[config.mk]
export PLATFORM = asap7
export DESIGN_NAME = datamem_dump_reader
export DESIGN_NICKNAME = d
export VERILOG_FILES = /design/src/rtl/datamem_dump_reader.sv
export SDC_FILE = /design/constraint.sdc
export NUM_CORES = 1
export LEC_CHECK = 0
export ABC_AREA = 1
export BUFFER_PORTS_ARGS = -buffer_cell BUFx2_ASAP7_75t_R
export CORE_ASPECT_RATIO = 1.1
export CORE_MARGIN = 1
export CORE_UTILIZATION = 49
export CORNER = WC
export DETAILED_ROUTE_END_ITERATION = 16
export PLACE_DENSITY_LB_ADDON = 0.1
export RECOVER_POWER = 50
export SLEW_MARGIN = 20
export SYNTH_ARGS = -nofsm -noshare
export SYNTH_HDL_FRONTEND = slang
export SYNTH_SLANG_ARGS = --single-unit
[constraint.sdc]
# times in ps, capacitances in fF
create_clock -name clock -period 320 [get_ports clock]
set_input_delay 80 -clock clock [delete_from_list [all_inputs] [get_ports clock]]
set_output_delay 80 -clock clock [all_outputs]
set_load 0.5 [all_outputs]
[src/rtl/datamem_dump_reader.sv]
// datamem_dump_reader
// Read-side companion of the 16x8 data memory. On a start pulse it walks a
// contiguous (wrapping) address window through read_select and streams each
// sampled word out on a valid/ready byte stream, tagged with its address.
// Optional feature macro: DUMP_CHECKSUM_EN appends one checksum beat
// (sum of the dumped words mod 256, address 0, out_last=1) after the data.

module datamem_dump_reader #(
  parameter int DATA_W = 8,
  parameter int ADDR_W = 4
) (
  input  logic              clock,
  input  logic              reset_n,
  input  logic              start,
  input  logic [ADDR_W-1:0] start_addr,
  input  logic [ADDR_W-1:0] count,
  input  logic              abort,
  output logic [ADDR_W-1:0] read_select,
  input  logic [DATA_W-1:0] mem_rdata,
  output logic              out_valid,
  input  logic              out_ready,
  output logic [DATA_W-1:0] out_data,
  output logic [ADDR_W-1:0] out_addr,
  output logic              out_last,
  output logic              busy,
  output logic              done
);

  typedef enum logic [2:0] {
    IDLE  = 3'd0,
    FETCH = 3'd1,
    SEND  = 3'd2,
`ifdef DUMP_CHECKSUM_EN
    SUM   = 3'd3,
`endif
    DONE  = 3'd4
  } state_t;

  state_t            state_q;
  state_t            state_d;
  logic [ADDR_W-1:0] addr_q;
  logic [ADDR_W-1:0] rem_q;
  logic              handshake;
  logic              kill;
  logic              accept;

`ifdef DUMP_CHECKSUM_EN
  logic [DATA_W-1:0] sum_q;
`endif

  // A beat moves when both sides agree; abort only matters once a dump is running,
  // and a start that coincides with abort in IDLE is deliberately dropped.
  assign handshake   = out_valid && out_ready;
  assign kill        = (state_q != IDLE) && abort;
  assign accept      = (state_q == IDLE) && start && !abort;
  assign read_select = addr_q;
  assign busy        = (state_q != IDLE);
  assign done        = (state_q == DONE);

  // State register.
  always_ff @(posedge clock or negedge reset_n) begin
    if (!reset_n) state_q <= IDLE;
    else          state_q <= state_d;
  end

  // Next-state logic: abort wins over everything, otherwise fetch/send alternate until rem runs out.
  always_comb begin
    state_d = state_q;
    if (kill) begin
      state_d = IDLE;
    end else begin
      unique case (state_q)
        IDLE:  if (accept) state_d = FETCH;
        FETCH: state_d = SEND;
        SEND: begin
          if (handshake) begin
            if (rem_q == '0) begin
`ifdef DUMP_CHECKSUM_EN
              state_d = SUM;
`else
              state_d = DONE;
`endif
            end else begin
              state_d = FETCH;
            end
          end
        end
`ifdef DUMP_CHECKSUM_EN
        SUM:   if (handshake) state_d = DONE;
`endif
        DONE:  state_d = IDLE;
        default: state_d = IDLE;
      endcase
    end
  end

  // Datapath: window bookkeeping, the registered beat and (optionally) the running sum.
  always_ff @(posedge clock or negedge reset_n) begin
    if (!reset_n) begin
      addr_q    <= '0;
      rem_q     <= '0;
      out_valid <= 1'b0;
      out_data  <= '0;
      out_addr  <= '0;
      out_last  <= 1'b0;
`ifdef DUMP_CHECKSUM_EN
      sum_q     <= '0;
`endif
    end else if (kill) begin
      out_valid <= 1'b0;
      out_last  <= 1'b0;
    end else begin
      unique case (state_q)
        IDLE: begin
          if (accept) begin
            addr_q <= start_addr;
            rem_q  <= count;
`ifdef DUMP_CHECKSUM_EN
            sum_q  <= '0;
`endif
          end
        end
        FETCH: begin
          out_data  <= mem_rdata;
          out_addr  <= addr_q;
          out_valid <= 1'b1;
`ifdef DUMP_CHECKSUM_EN
          out_last  <= 1'b0;
          sum_q     <= sum_q + mem_rdata;
`else
          out_last  <= (rem_q == ADDR_W'(1));
`endif
          addr_q    <= addr_q + ADDR_W'(1);
          rem_q     <= rem_q - ADDR_W'(1);
        end
        SEND: begin
          if (handshake) begin
            out_valid <= 1'b0;
            out_last  <= 1'b0;
`ifdef DUMP_CHECKSUM_EN
            if (rem_q == '0) begin
              out_valid <= 1'b1;
              out_data  <= sum_q;
              out_addr  <= '0;
              out_last  <= 1'b1;
            end
`endif
          end
        end
`ifdef DUMP_CHECKSUM_EN
        SUM: begin
          if (handshake) begin
            out_valid <= 1'b0;
            out_last  <= 1'b0;
          end
        end
`endif
        default: begin
        end
      endcase
    end
  end

endmodule
# == After elaboration in Yosys (flattened, before gate mapping) ==
# Cells that the tools add are included.
# totals
ramBits,0
inputBits,21
ff_bits,25
wordCells,45
latchBits,0
rom_bits,0
n_memories,0
out_inout_bits,20
# op_classes
n_addsub,2
n_eq_ne,7
bitwise_logic,1
shifts,0
magnitude_cmp,0
mux,14
multipliers,0
div_mod_pow,0
n_reduce_logical,14
# op_table
operator,count
$pmux 4 s2,2
$mux 3,4
$pmux 3 s3,1
$mux 4,2
$ne 3x3->1 const B,2
$reduce_and 2->1,3
$reduce_bool 3->1,2
$add 4x1->4 const B,1
$eq 4x1->1 const B,1
$logic_and 1x1->1,4
$logic_not 4->1,1
$pmux 1 s2,2
$sub 4x1->4 const B,1
$eq 3x1->1 const B,1
$eq 3x2->1 const B,1
$eq 3x3->1 const B,1
$logic_not 3->1,1
$mux 1,3
$reduce_and 3->1,1
$ne 2x2->1 const B,1
$reduce_bool 2->1,1
$logic_not 1->1,1
$not 1->1,1

# == Depth between registers and ports, before layout ==
# Gate-level depths: netlist of the first run.
# logic_depth
ltp_word,6
mapped_depth,7
mapped_depth_nobuf,6

# == Least setup slack after synthesis of the first run ==
# No wires, ideal clock.
# synth_path
path_kind,flip-flop to flip-flop
start,register state_q[2]
end,register out_addr[0]
arrival_time_ps,325.5
stages_incl_launch_ff,6
n_path_buf,1
setup_time_ps,33.9
slack_ps,-39.4
path_cell_list,DFFASRHQNx1 NAND2x2 NOR2x2 NAND2x2 BUFx6f AO21x2
# synth_between
elab_chain_cells,4
# synth_lines
element,line,text
"start, declared",39,state_t state_q;
"start signal, assigned",63,else state_q <= state_d;
$reduce_bool 3->1,54,assign kill = (state_q != IDLE) && abort;
$logic_and 1x1->1,54,
$not 1->1 (no line),--,
$reduce_and 2->1 (no line) *,--,
"end signal, assigned",125,out_addr <= addr_q;
"end, declared",23,"output logic [ADDR_W-1:0] out_addr,"
# Mark *: on every way between the ends. The rest lies on a longest branch, timed or not.
# A chain may end at the register's enable or synchronous reset.

# == Worst setup path after layout of the first run ==
# layout_path
start,register state_q[1]
end,output port busy
# layout_between
elab_chain_cells,1
# layout_lines
element,line,text
$reduce_bool 3->1,57,assign busy = (state_q != IDLE);
"end, declared",25,"output logic busy,"
# No other way between the ends.

==> results_dict.tcl, run 1 <==
set metrics [dict create \
    run_status "complete, but fails checks" \
    violations "negative setup slack" \
    syn_area_sq_um 21.96 \
    finalWorstSetupSlack_ps -53.29 \
    synthCells 166 \
    worst-path-buf-inv 2 \
    synth.area.top_cells "DFFASRHQNx1 43%, NAND2x1 12%, OAI21x1 8.0%" \
    cts_buffers 3 \
    wl_m2_um 145 \
    cts-root-buf "BUFx2" \
    nets 299 \
    vdd.ir_drop.worst_mv 3.231 \
    setup_viol 27 \
    grt_overflow 0 \
    io_pins 41 \
    critPathMaxFanout 4 \
    vias_per_cell 5.266 \
    powerDensity_nw_per_um2 15270 \
    dieHeight_um 9.020 \
    critPathMaxStageDelay_ps 109 \
    grt_pass1_wl_um 694 \
    routabilityCongestion 0.5049 \
    finalHoldViolations 0 \
    worst_pin_slew_ps 168.6 \
    crit_path_cell_trace "BUFx3 > NAND3x1 > BUFx2" \
    max-cap-violations 0 \
    final.fill_count 227 \
    m3_length_um 234 \
    synth.distinct_cells 24 \
    yosysSeqAreaShare_pct 43.16 \
    rsz0062_at_grt "yes" \
    cp_slowest_cell "DFFASRHQNx1" \
    firstDrtPassIters 4 \
    synth_xor_area_share_pct 2.922 \
    clock_path_buffers 2 \
    dieArea_sq_um 75.61 \
    wl_m4_um 37 \
    cts_max_level 1 \
    synth_area_leader_cell "DFFASRHQNx1" \
    cp_data_required_time_ps 240 \
    antenna_cells 0 \
    dr_total_vias 1722 \
    holdWs_ps 22.46 \
    hp-class "in -> async" \
    grt_max_degree 26 \
    dp_slack_ps -16.31 \
    timing.final.crit_share_pct 116.7 \
    relSlewSlack_pct 47.30 \
    path_class "reg -> out" \
    synth-compound-area-share_pct 20.12 \
    leakage_nw 324.4 \
    place_hpwl_um 333.1 \
    final_max_slew_viol_count 0 \
    regArea_sq_um 9.477 \
    r2r_cells 9 \
    start_util_pct 51.49 \
    core_region_area_sq_um 42.65 \
    clock_latency_ps 73 \
    crit_arrival_ps 293 \
    grt_pass1_vias 1680 \
    yosys_warnings 1 \
    layoutNonFillerInstCount 327 \
    fp.dieW_um 8.382 \
    path_depth 3 \
    period_minus_slack_ps 373.3 \
    drc 0 \
    synth_comb_area_leader "simple AND/OR/NAND/NOR gates" \
    multi_input_area_sq_um 10.48 \
    startpoint_type "flip-flop" \
    cts_tree "done" \
    cts_sinks 25 \
    synth_seq_cells 25 \
    place.port_buffers 40 \
    dp.cells 292 \
    num_rows 25 \
    synth_ff_type "DFFASRHQNx1" \
    wl_per_cell_um 1.364 \
    postRouteAntennaNets 0 \
    finalCoreUtilization_pct 74.39 \
    synth.most_common_cell "INVx1" \
    wl_um 446 \
    cp-end-kind "output pin" \
    grtUsageTotal_pct 7.341 \
    drt_iter0_drc 8 \
    max_freq_mhz 2679 \
    clock_skew_ps 7.058 \
    yosys.area.top_type_share_pct 43.16 \
    synth-adder-area-share_pct 0 \
    synthSimpleGateAreaFrac_pct 23.37 \
    cp_top_family "flip-flops" \
    syn_avg_cell_area_sq_um 0.1323 \
    syn_to_final_growth_pct 44.49 \
    async_flop_share_pct 100.0 \
    synth_commonest_cells "34 x INVx1, 29 x NAND2x1, 25 x DFFASRHQNx1" \
    path_clk_slew_ps 64 \
    drive_above_1_share_pct 49.46 \
]
## per-layer routing
metal | track usage (%) | vias to the layer above | share of wire [%]
M1 | - | 699 | -
M2 | 13.67 | 912 | 33
M3 | 16.19 | 85 | 52
M4 | 1.966 | 26 | 8.3
M5 | 3.864 | 0 | 6.5
M6 | 0 | 0 | 0
M7 | 0 | - | 0
## repair_timing
item / 4_1_cts / 5_1_grt
pin swaps: 0 / 4
hold buffers: 0 / 0
setup buffers: 15 / 13
gates resized for setup: 13 / 12
setup endpoints to repair: 23 / 39
gates cloned: 2 / 1
## metrics by stage
stage	power [W]	area, sq um	setup TNS, ps
4_1_cts	0.0004626	30.46	-404.5
6_report	0.0004845	31.73	-742.8
3_3_place_gp	0.0004020	28.71	-9.025
3_5_place_dp	0.0004083	28.71	-46.31
2_1_floorplan	0.0003415	23.42	-630.0
5_1_grt	0.0005039	31.73	-1061
## registers in the layout, summed over array words and instances, names as in the netlist
register	cells
out_data	8
out_last	1
state_q	3
read_select	4
rem_q	4
out_valid	1
out_addr	4
## logic make-up (layout without fill, tap and decap cells)
| family | after synthesis | after routing |
|---|---|---|
| buffers and inverters | 41 | 128 |
| XOR/XNOR | 4 | 4 |
| other | 1 | 25 |
| AO/OA/AOI/OAI | 40 | 40 |
| flip-flops | 25 | 25 |
| AND/OR/NAND/NOR | 55 | 55 |
## cell usage in the layout (no fill, tap or decap)
cell type	n
INVx1	28
BUFx3	20
INVx8	1
XOR2x2	3
OAI21x1	15
AO21x2	4
NOR2x2	1
DFFASRHQNx1	25
NAND2x1	24
AND2x2	7
NAND2x2	7
BUFx2	66
NAND3x1	2
INVx2	7
AOI21x1	5
AOI211x1	1
OR3x1	1
BUFx6f	6
NOR2x1	9
AND3x1	3
OA21x2	13
OR2x2	1
AO21x1	2
TIEHIx1	25
XNOR2x2	1
## path summary, 6_finish.rpt
path,startpoint,end,slack (ps)
max in group asynchronous,reset_n,rem_q[2],255
worst min register to register,out_data[6],out_data[6],100
worst max-delay path,state_q[1],busy,-53
min in group clock,start_addr[3],read_select[3],28
worst max register to register,state_q[2],state_q[0],-48
worst min-delay path,reset_n,out_addr[3],22
## final cells by class
class,instances,area share (%)
multi-input combinational,99,33.04
sequential,25,29.87
timing repair buffer,88,22.52
inverter,36,5.607
tap,50,4.596
tie,25,3.447
clock buffer,4,0.9191
## power breakdown
part / switching (W) / internal, W
clock: 0.0000211 / 0.00000995
sequential: 0.0000202 / 0.000116
combinational: 0.000147 / 0.000170
total: 0.000188 / 0.000296
(Power assumes the default switching activity.)
==> inputs of run 2 (changes only) <==
--- a/config.mk
+++ b/config.mk
@@ -9,11 +9,10 @@
 export BUFFER_PORTS_ARGS = -buffer_cell BUFx2_ASAP7_75t_R
 export CORE_ASPECT_RATIO = 1.1
 export CORE_MARGIN = 1
-export CORE_UTILIZATION = 49
+export CORE_UTILIZATION = 45
 export CORNER = WC
 export DETAILED_ROUTE_END_ITERATION = 16
 export PLACE_DENSITY_LB_ADDON = 0.1
-export RECOVER_POWER = 50
 export SLEW_MARGIN = 20
 export SYNTH_ARGS = -nofsm -noshare
 export SYNTH_HDL_FRONTEND = slang
==> run 2 against run 1 <==
Net effect: the flow still finishes with violations (negative setup slack); routed wire length is 1.1% lower; flip-flop and latch count stayed put; final cell count is 1.8% higher; total power is 4.1% higher; core utilization is 4.2 points lower; maximum frequency is 1.3% lower; critical path depth is 1 higher; count of clock-buffer cells in the layout stayed put; non-clock buffer count is 4 higher; combinational power is 4% higher; first-iteration DRC count grew to 2.8 times the previous value; critical path type unchanged; critical endpoint is now done.
==> results_dict.tcl, run 2 (synthesis gave the netlist of run 1 again) <==
set metrics [dict create \
    grtUsageTotal_pct 6.967 \
    drc 0 \
    rsz0062_at_grt "yes" \
    crit_path_cell_trace "BUFx3 > INVx2 > AND3x1 > BUFx3" \
    r2r_cells 7 \
    final_max_slew_viol_count 0 \
    mostFrequentLayoutCells "67 x BUFx2, 28 x INVx1, 25 x DFFASRHQNx1, 25 x TIEHIx1, 24 x NAND2x1" \
    syn_to_final_growth_pct 47.88 \
    startpoint_type "flip-flop" \
    setup_viol 25 \
    dieArea_sq_um 80.76 \
    place.port_buffers 40 \
    cts_tree "done" \
    grt_overflow 0 \
    critPathLaunch "state_q[2]" \
    cts_max_level 1 \
    fin_area_sq_um 32.47 \
    nets 303 \
    grt_pass1_wl_um 748 \
    cts-root-buf "BUFx2" \
    worst-path-buf-inv 3 \
    rr_endpoint "out_addr[2]" \
    finalWorstSetupSlack_ps -58.15 \
    leakage_nw 339.0 \
    max-cap-violations 0 \
    clock_path_buffers 2 \
    final_common_cell "BUFx2" \
    cp_slowest_cell "DFFASRHQNx1" \
    largest_reg_flops 8 \
    wl_um 441 \
    cts_sinks 25 \
    vdd.ir_drop.worst_mv 3.265 \
    fin_setup_tns_ps -954.6 \
    r2r_setup_slack_ps -44 \
    critPathMaxFanout 4 \
    clock_latency_ps 75 \
    grt_pass1_vias 1689 \
    grt_max_degree 26 \
    violations "negative setup slack" \
    final.fill_count 255 \
    drt_iter0_drc 22 \
    run_status "complete, but fails checks" \
    timing.final.crit_share_pct 118.2 \
    crit_arrival_ps 298 \
    drive_above_1_share_pct 50.18 \
    cp-end-kind "output pin" \
    place_hpwl_um 335.2 \
    hold_buffers 0 \
    wl_per_cell_um 1.324 \
    path_class "reg -> out" \
    use_m3_pct 14.99 \
    postRouteAntennaNets 0 \
    dpl_cell_area_sq_um 28.96 \
    cts_buffers 3 \
    m4_usage_pct 1.861 \
    cp_data_required_time_ps 240 \
    cp_top_family "flip-flops" \
    m2_usage_pct 14.43 \
    num_rows 26 \
    clock_skew_ps 9.572 \
    regArea_sq_um 9.477 \
    powerDensity_nw_per_um2 15540 \
    dieHeight_um 9.326 \
    io_pins 41 \
    relSlewSlack_pct 45.85 \
    regMostFlops "out_data" \
    rr_startpoint "state_q[1]" \
    fp.dieW_um 8.660 \
    finalHoldViolations 0 \
    max_freq_mhz 2644 \
    vias_per_cell 5.198 \
    worst_pin_slew_ps 173.3 \
    path_depth 4 \
    grt.busiest_layer "M3" \
    multi_input_area_sq_um 10.48 \
    antenna_cells 0 \
    hp-class "in -> async" \
    start_util_pct 47.48 \
    critPathMaxStageDelay_ps 108 \
    period_minus_slack_ps 378.1 \
    core_region_area_sq_um 46.25 \
    dr_total_vias 1731 \
    routabilityCongestion 0.5326 \
    path_clk_slew_ps 69 \
    crit_path_end "done" \
    path_common_cell "BUFx3" \
    firstDrtPassIters 2 \
]
[run 2: how the worst min path moves through the flow]
stage | startpoint | end | slack, ps
floorplan | reset_n | out_addr[0] | 52
global placement | out_last | out_last | 95
detailed placement | out_last | out_last | 96
CTS | reset_n | state_q[2] | 23
global route | mem_rdata[1] | out_data[1] | 18
finish | reset_n | out_data[3] | 22
[run 2: final cells by class]
class	instances	share of cell area, %
Clock buffer	4	1.302
Inverter	36	5.478
Multi-Input combinational cell	99	32.29
Sequential cell	25	29.19
Tap cell	52	4.670
Tie cell	25	3.368
Timing Repair Buffer	92	23.71
[run 2: repair_timing]
item,4_1_cts,5_1_grt
setup buffers,17,14
setup endpoints to repair,26,39
gates resized for setup,12,17
pin swaps,1,3
gates cloned,1,1
[run 2: metrics by stage]
stage / hold WS, ps / setup slack (ps) / total power [W] / util (%) / std cells
floorplan: 51.75 / -36.55 / 0.0003415 / - / 190
global placement: 95.35 / -1.076 / 0.0004065 / 62.61 / 296
detailed placement: 96.23 / -9.690 / 0.0004121 / 62.61 / 296
CTS: 23.24 / -58.54 / 0.0004793 / 67.15 / 318
global route: 18.08 / -71.90 / 0.0005264 / 70.21 / 333
finish: 22.08 / -58.15 / 0.0005045 / 70.21 / 333
[run 2: routing by layer]
layer | wire (um) | part of all wire (%)
M3 | 233 | 53
M7 | 0 | 0
M5 | 23 | 5.2
M6 | 0 | 0
M2 | 148 | 34
M4 | 35 | 7.9
[run 2: power by group]
part / total, W / internal (W) / switching [W]
sequential: 0.000135 / 0.000116 / 0.0000191
combinational: 0.000330 / 0.000180 / 0.000150
clock: 0.0000397 / 0.0000179 / 0.0000218
total: 0.000504 / 0.000313 / 0.000191
==> inputs of run 3 (changes only) <==
--- a/config.mk
+++ b/config.mk
@@ -13,6 +13,7 @@
 export CORNER = WC
 export DETAILED_ROUTE_END_ITERATION = 16
 export PLACE_DENSITY_LB_ADDON = 0.1
+export SETUP_SLACK_MARGIN = 30.0
 export SLEW_MARGIN = 20
 export SYNTH_ARGS = -nofsm -noshare
 export SYNTH_HDL_FRONTEND = slang
==> run 3 against run 2 <==
Net effect: the flow still finishes with violations (negative setup slack); count of clock-buffer cells in the layout is the same; via count grew 2.7%; total power grew 0.67%; register-to-register slack gained 4 ps.
==> results_dict.tcl, run 3 (synthesis gave the netlist of run 1 again) <==
set metrics [dict create \
    dr_total_vias 1778 \
    hp-class "in -> async" \
    rr_startpoint "state_q[0]" \
    drt_iter0_drc 24 \
    clock_path_buffers 2 \
    use_m3_pct 15.73 \
    critPathMaxFanout 4 \
    dpl_cell_area_sq_um 28.82 \
    cts_max_level 1 \
    drive_above_1_share_pct 51.22 \
    grt_pass1_wl_um 784 \
    critPathMaxStageDelay_ps 106 \
    netSwitchingFraction_pct 37.83 \
    start_util_pct 47.48 \
    m2_usage_pct 15.36 \
    finalWorstSetupSlack_ps -54.47 \
    dp.cells 294 \
    timing.final.crit_share_pct 117.0 \
    regMostFlops "out_data" \
    worst-path-buf-inv 3 \
    dieArea_sq_um 80.76 \
    pwr-share-comb_pct 67.3 \
    r2r_setup_slack_ps -40 \
    powerDensity_nw_per_um2 15490 \
    wl_m2_um 160 \
    cp_slowest_cell "DFFASRHQNx1" \
    rr_endpoint "state_q[2]" \
    path_class "reg -> out" \
    cts_buffers 3 \
    grt.busiest_layer "M3" \
    m4_usage_pct 2.012 \
    clock_skew_ps 7.925 \
    io_pins 41 \
    mostFrequentLayoutCells "64 x BUFx2, 30 x BUFx3, 28 x INVx1" \
    wl_per_cell_um 1.345 \
    grt_pass1_vias 1792 \
    run_status "complete, but fails checks" \
    clock_latency_ps 74 \
    largest_reg_flops 8 \
    period_minus_slack_ps 374.5 \
    final_common_cell "BUFx2" \
    cp_top_family "flip-flops" \
    fin_area_sq_um 32.78 \
    p_int_w 0.0003154 \
    cp-end-kind "output pin" \
    clockPowerShare_pct 6.1 \
    grtUsageTotal_pct 7.409 \
    cts_tree "done" \
    core_region_area_sq_um 46.25 \
    wl_m4_um 34 \
    layoutNonFillerInstCount 339 \
    p_total_w 0.0005078 \
    cp_data_required_time_ps 240 \
    postRouteAntennaNets 0 \
    vias_per_cell 5.245 \
    antenna_cells 0 \
    finalHoldViolations 0 \
    p_seq_share_pct 26.6 \
    crit_arrival_ps 294 \
    fp.dieW_um 8.660 \
    firstDrtPassIters 2 \
    max_freq_mhz 2670 \
    wl_um 456 \
    critPathLaunch "state_q[2]" \
    num_rows 26 \
    dieHeight_um 9.326 \
    relSlewSlack_pct 45.86 \
    drc 0 \
    syn_to_final_growth_pct 49.27 \
    nets 309 \
    grt_max_degree 26 \
    r2r_cells 9 \
    cts-root-buf "BUFx2" \
    final_max_slew_viol_count 0 \
    path_common_cell "BUFx3" \
    routabilityCongestion 0.5211 \
    leakage_nw 344.6 \
    setup_viol 26 \
    grt_overflow 0 \
    startpoint_type "flip-flop" \
    vdd.ir_drop.worst_mv 3.519 \
    path_clk_slew_ps 65 \
    crit_path_cell_trace "BUFx3 > INVx2 > AND3x1 > BUFx3" \
    crit_path_end "done" \
    cts_sinks 25 \
    place_hpwl_um 324.1 \
    path_depth 4 \
    max-cap-violations 0 \
    violations "negative setup slack" \
    rsz0062_at_grt "yes" \
    p_switching_w 0.0001921 \
    worst_pin_slew_ps 173.2 \
    m3_length_um 238 \
    place.port_buffers 40 \
]
==> run 3: through the flow <==
step	hold WS, ps	setup slack [ps]	setup TNS [ps]	utilization, %
6_report	23.22	-54.47	-654.9	70.87
5_1_grt	18.01	-70.54	-1017	70.87
4_1_cts	21.21	-57.51	-684.2	69.55
3_5_place_dp	97.81	-6.418	-12.63	62.33
3_3_place_gp	94.65	-0.1115	-0.1115	62.33
2_1_floorplan	51.75	-36.55	-630.0	-
==> run 3: per-layer routing <==
| metal | vias to the layer above | share of wire (%) |
|---|---|---|
| M3 | 86 | 52 |
| M1 | 719 | - |
| M2 | 944 | 35 |
| M6 | 0 | 0 |
| M4 | 29 | 7.5 |
| M5 | 0 | 5.0 |
| M7 | - | 0 |
==> run 3: layout make-up <==
type / count / area [sq um]
clock buffer: 4 / 0.2916
fill: 274 / 13.47
inverter: 36 / 1.779
multi-input combinational: 99 / 10.48
sequential: 25 / 9.477
tap: 52 / 1.516
tie: 25 / 1.094
timing repair buffer: 98 / 8.136
==> run 3: power groups by stage <==
stage          logic (W)  registers, W  clock network (W)
6_report        0.000342      0.000135          0.0000311
5_1_grt         0.000358      0.000137          0.0000341
4_1_cts         0.000331      0.000135          0.0000323
3_5_place_dp    0.000266      0.000143                  0
3_3_place_gp    0.000263      0.000142                  0
2_1_floorplan   0.000198      0.000143                  0
==> run 3: worst min path at each step <==
stage,from,end,slack [ps],cells after the start
final,reset_n,out_addr[2],23,1
after global routing,count[2],rem_q[2],18,3
after CTS,start_addr[3],read_select[3],21,3
after detailed placement,out_last,out_last,98,3
after global placement,out_last,out_last,95,3
after floorplan,reset_n,out_addr[0],52,0
==> run 3: what timing repair did <==
item	in CTS	in global routing
gates cloned	2	0
setup endpoints to repair	45	45
resized for setup	35	2
hold buffers	0	0
setup buffers	31	8
pin swaps	4	2
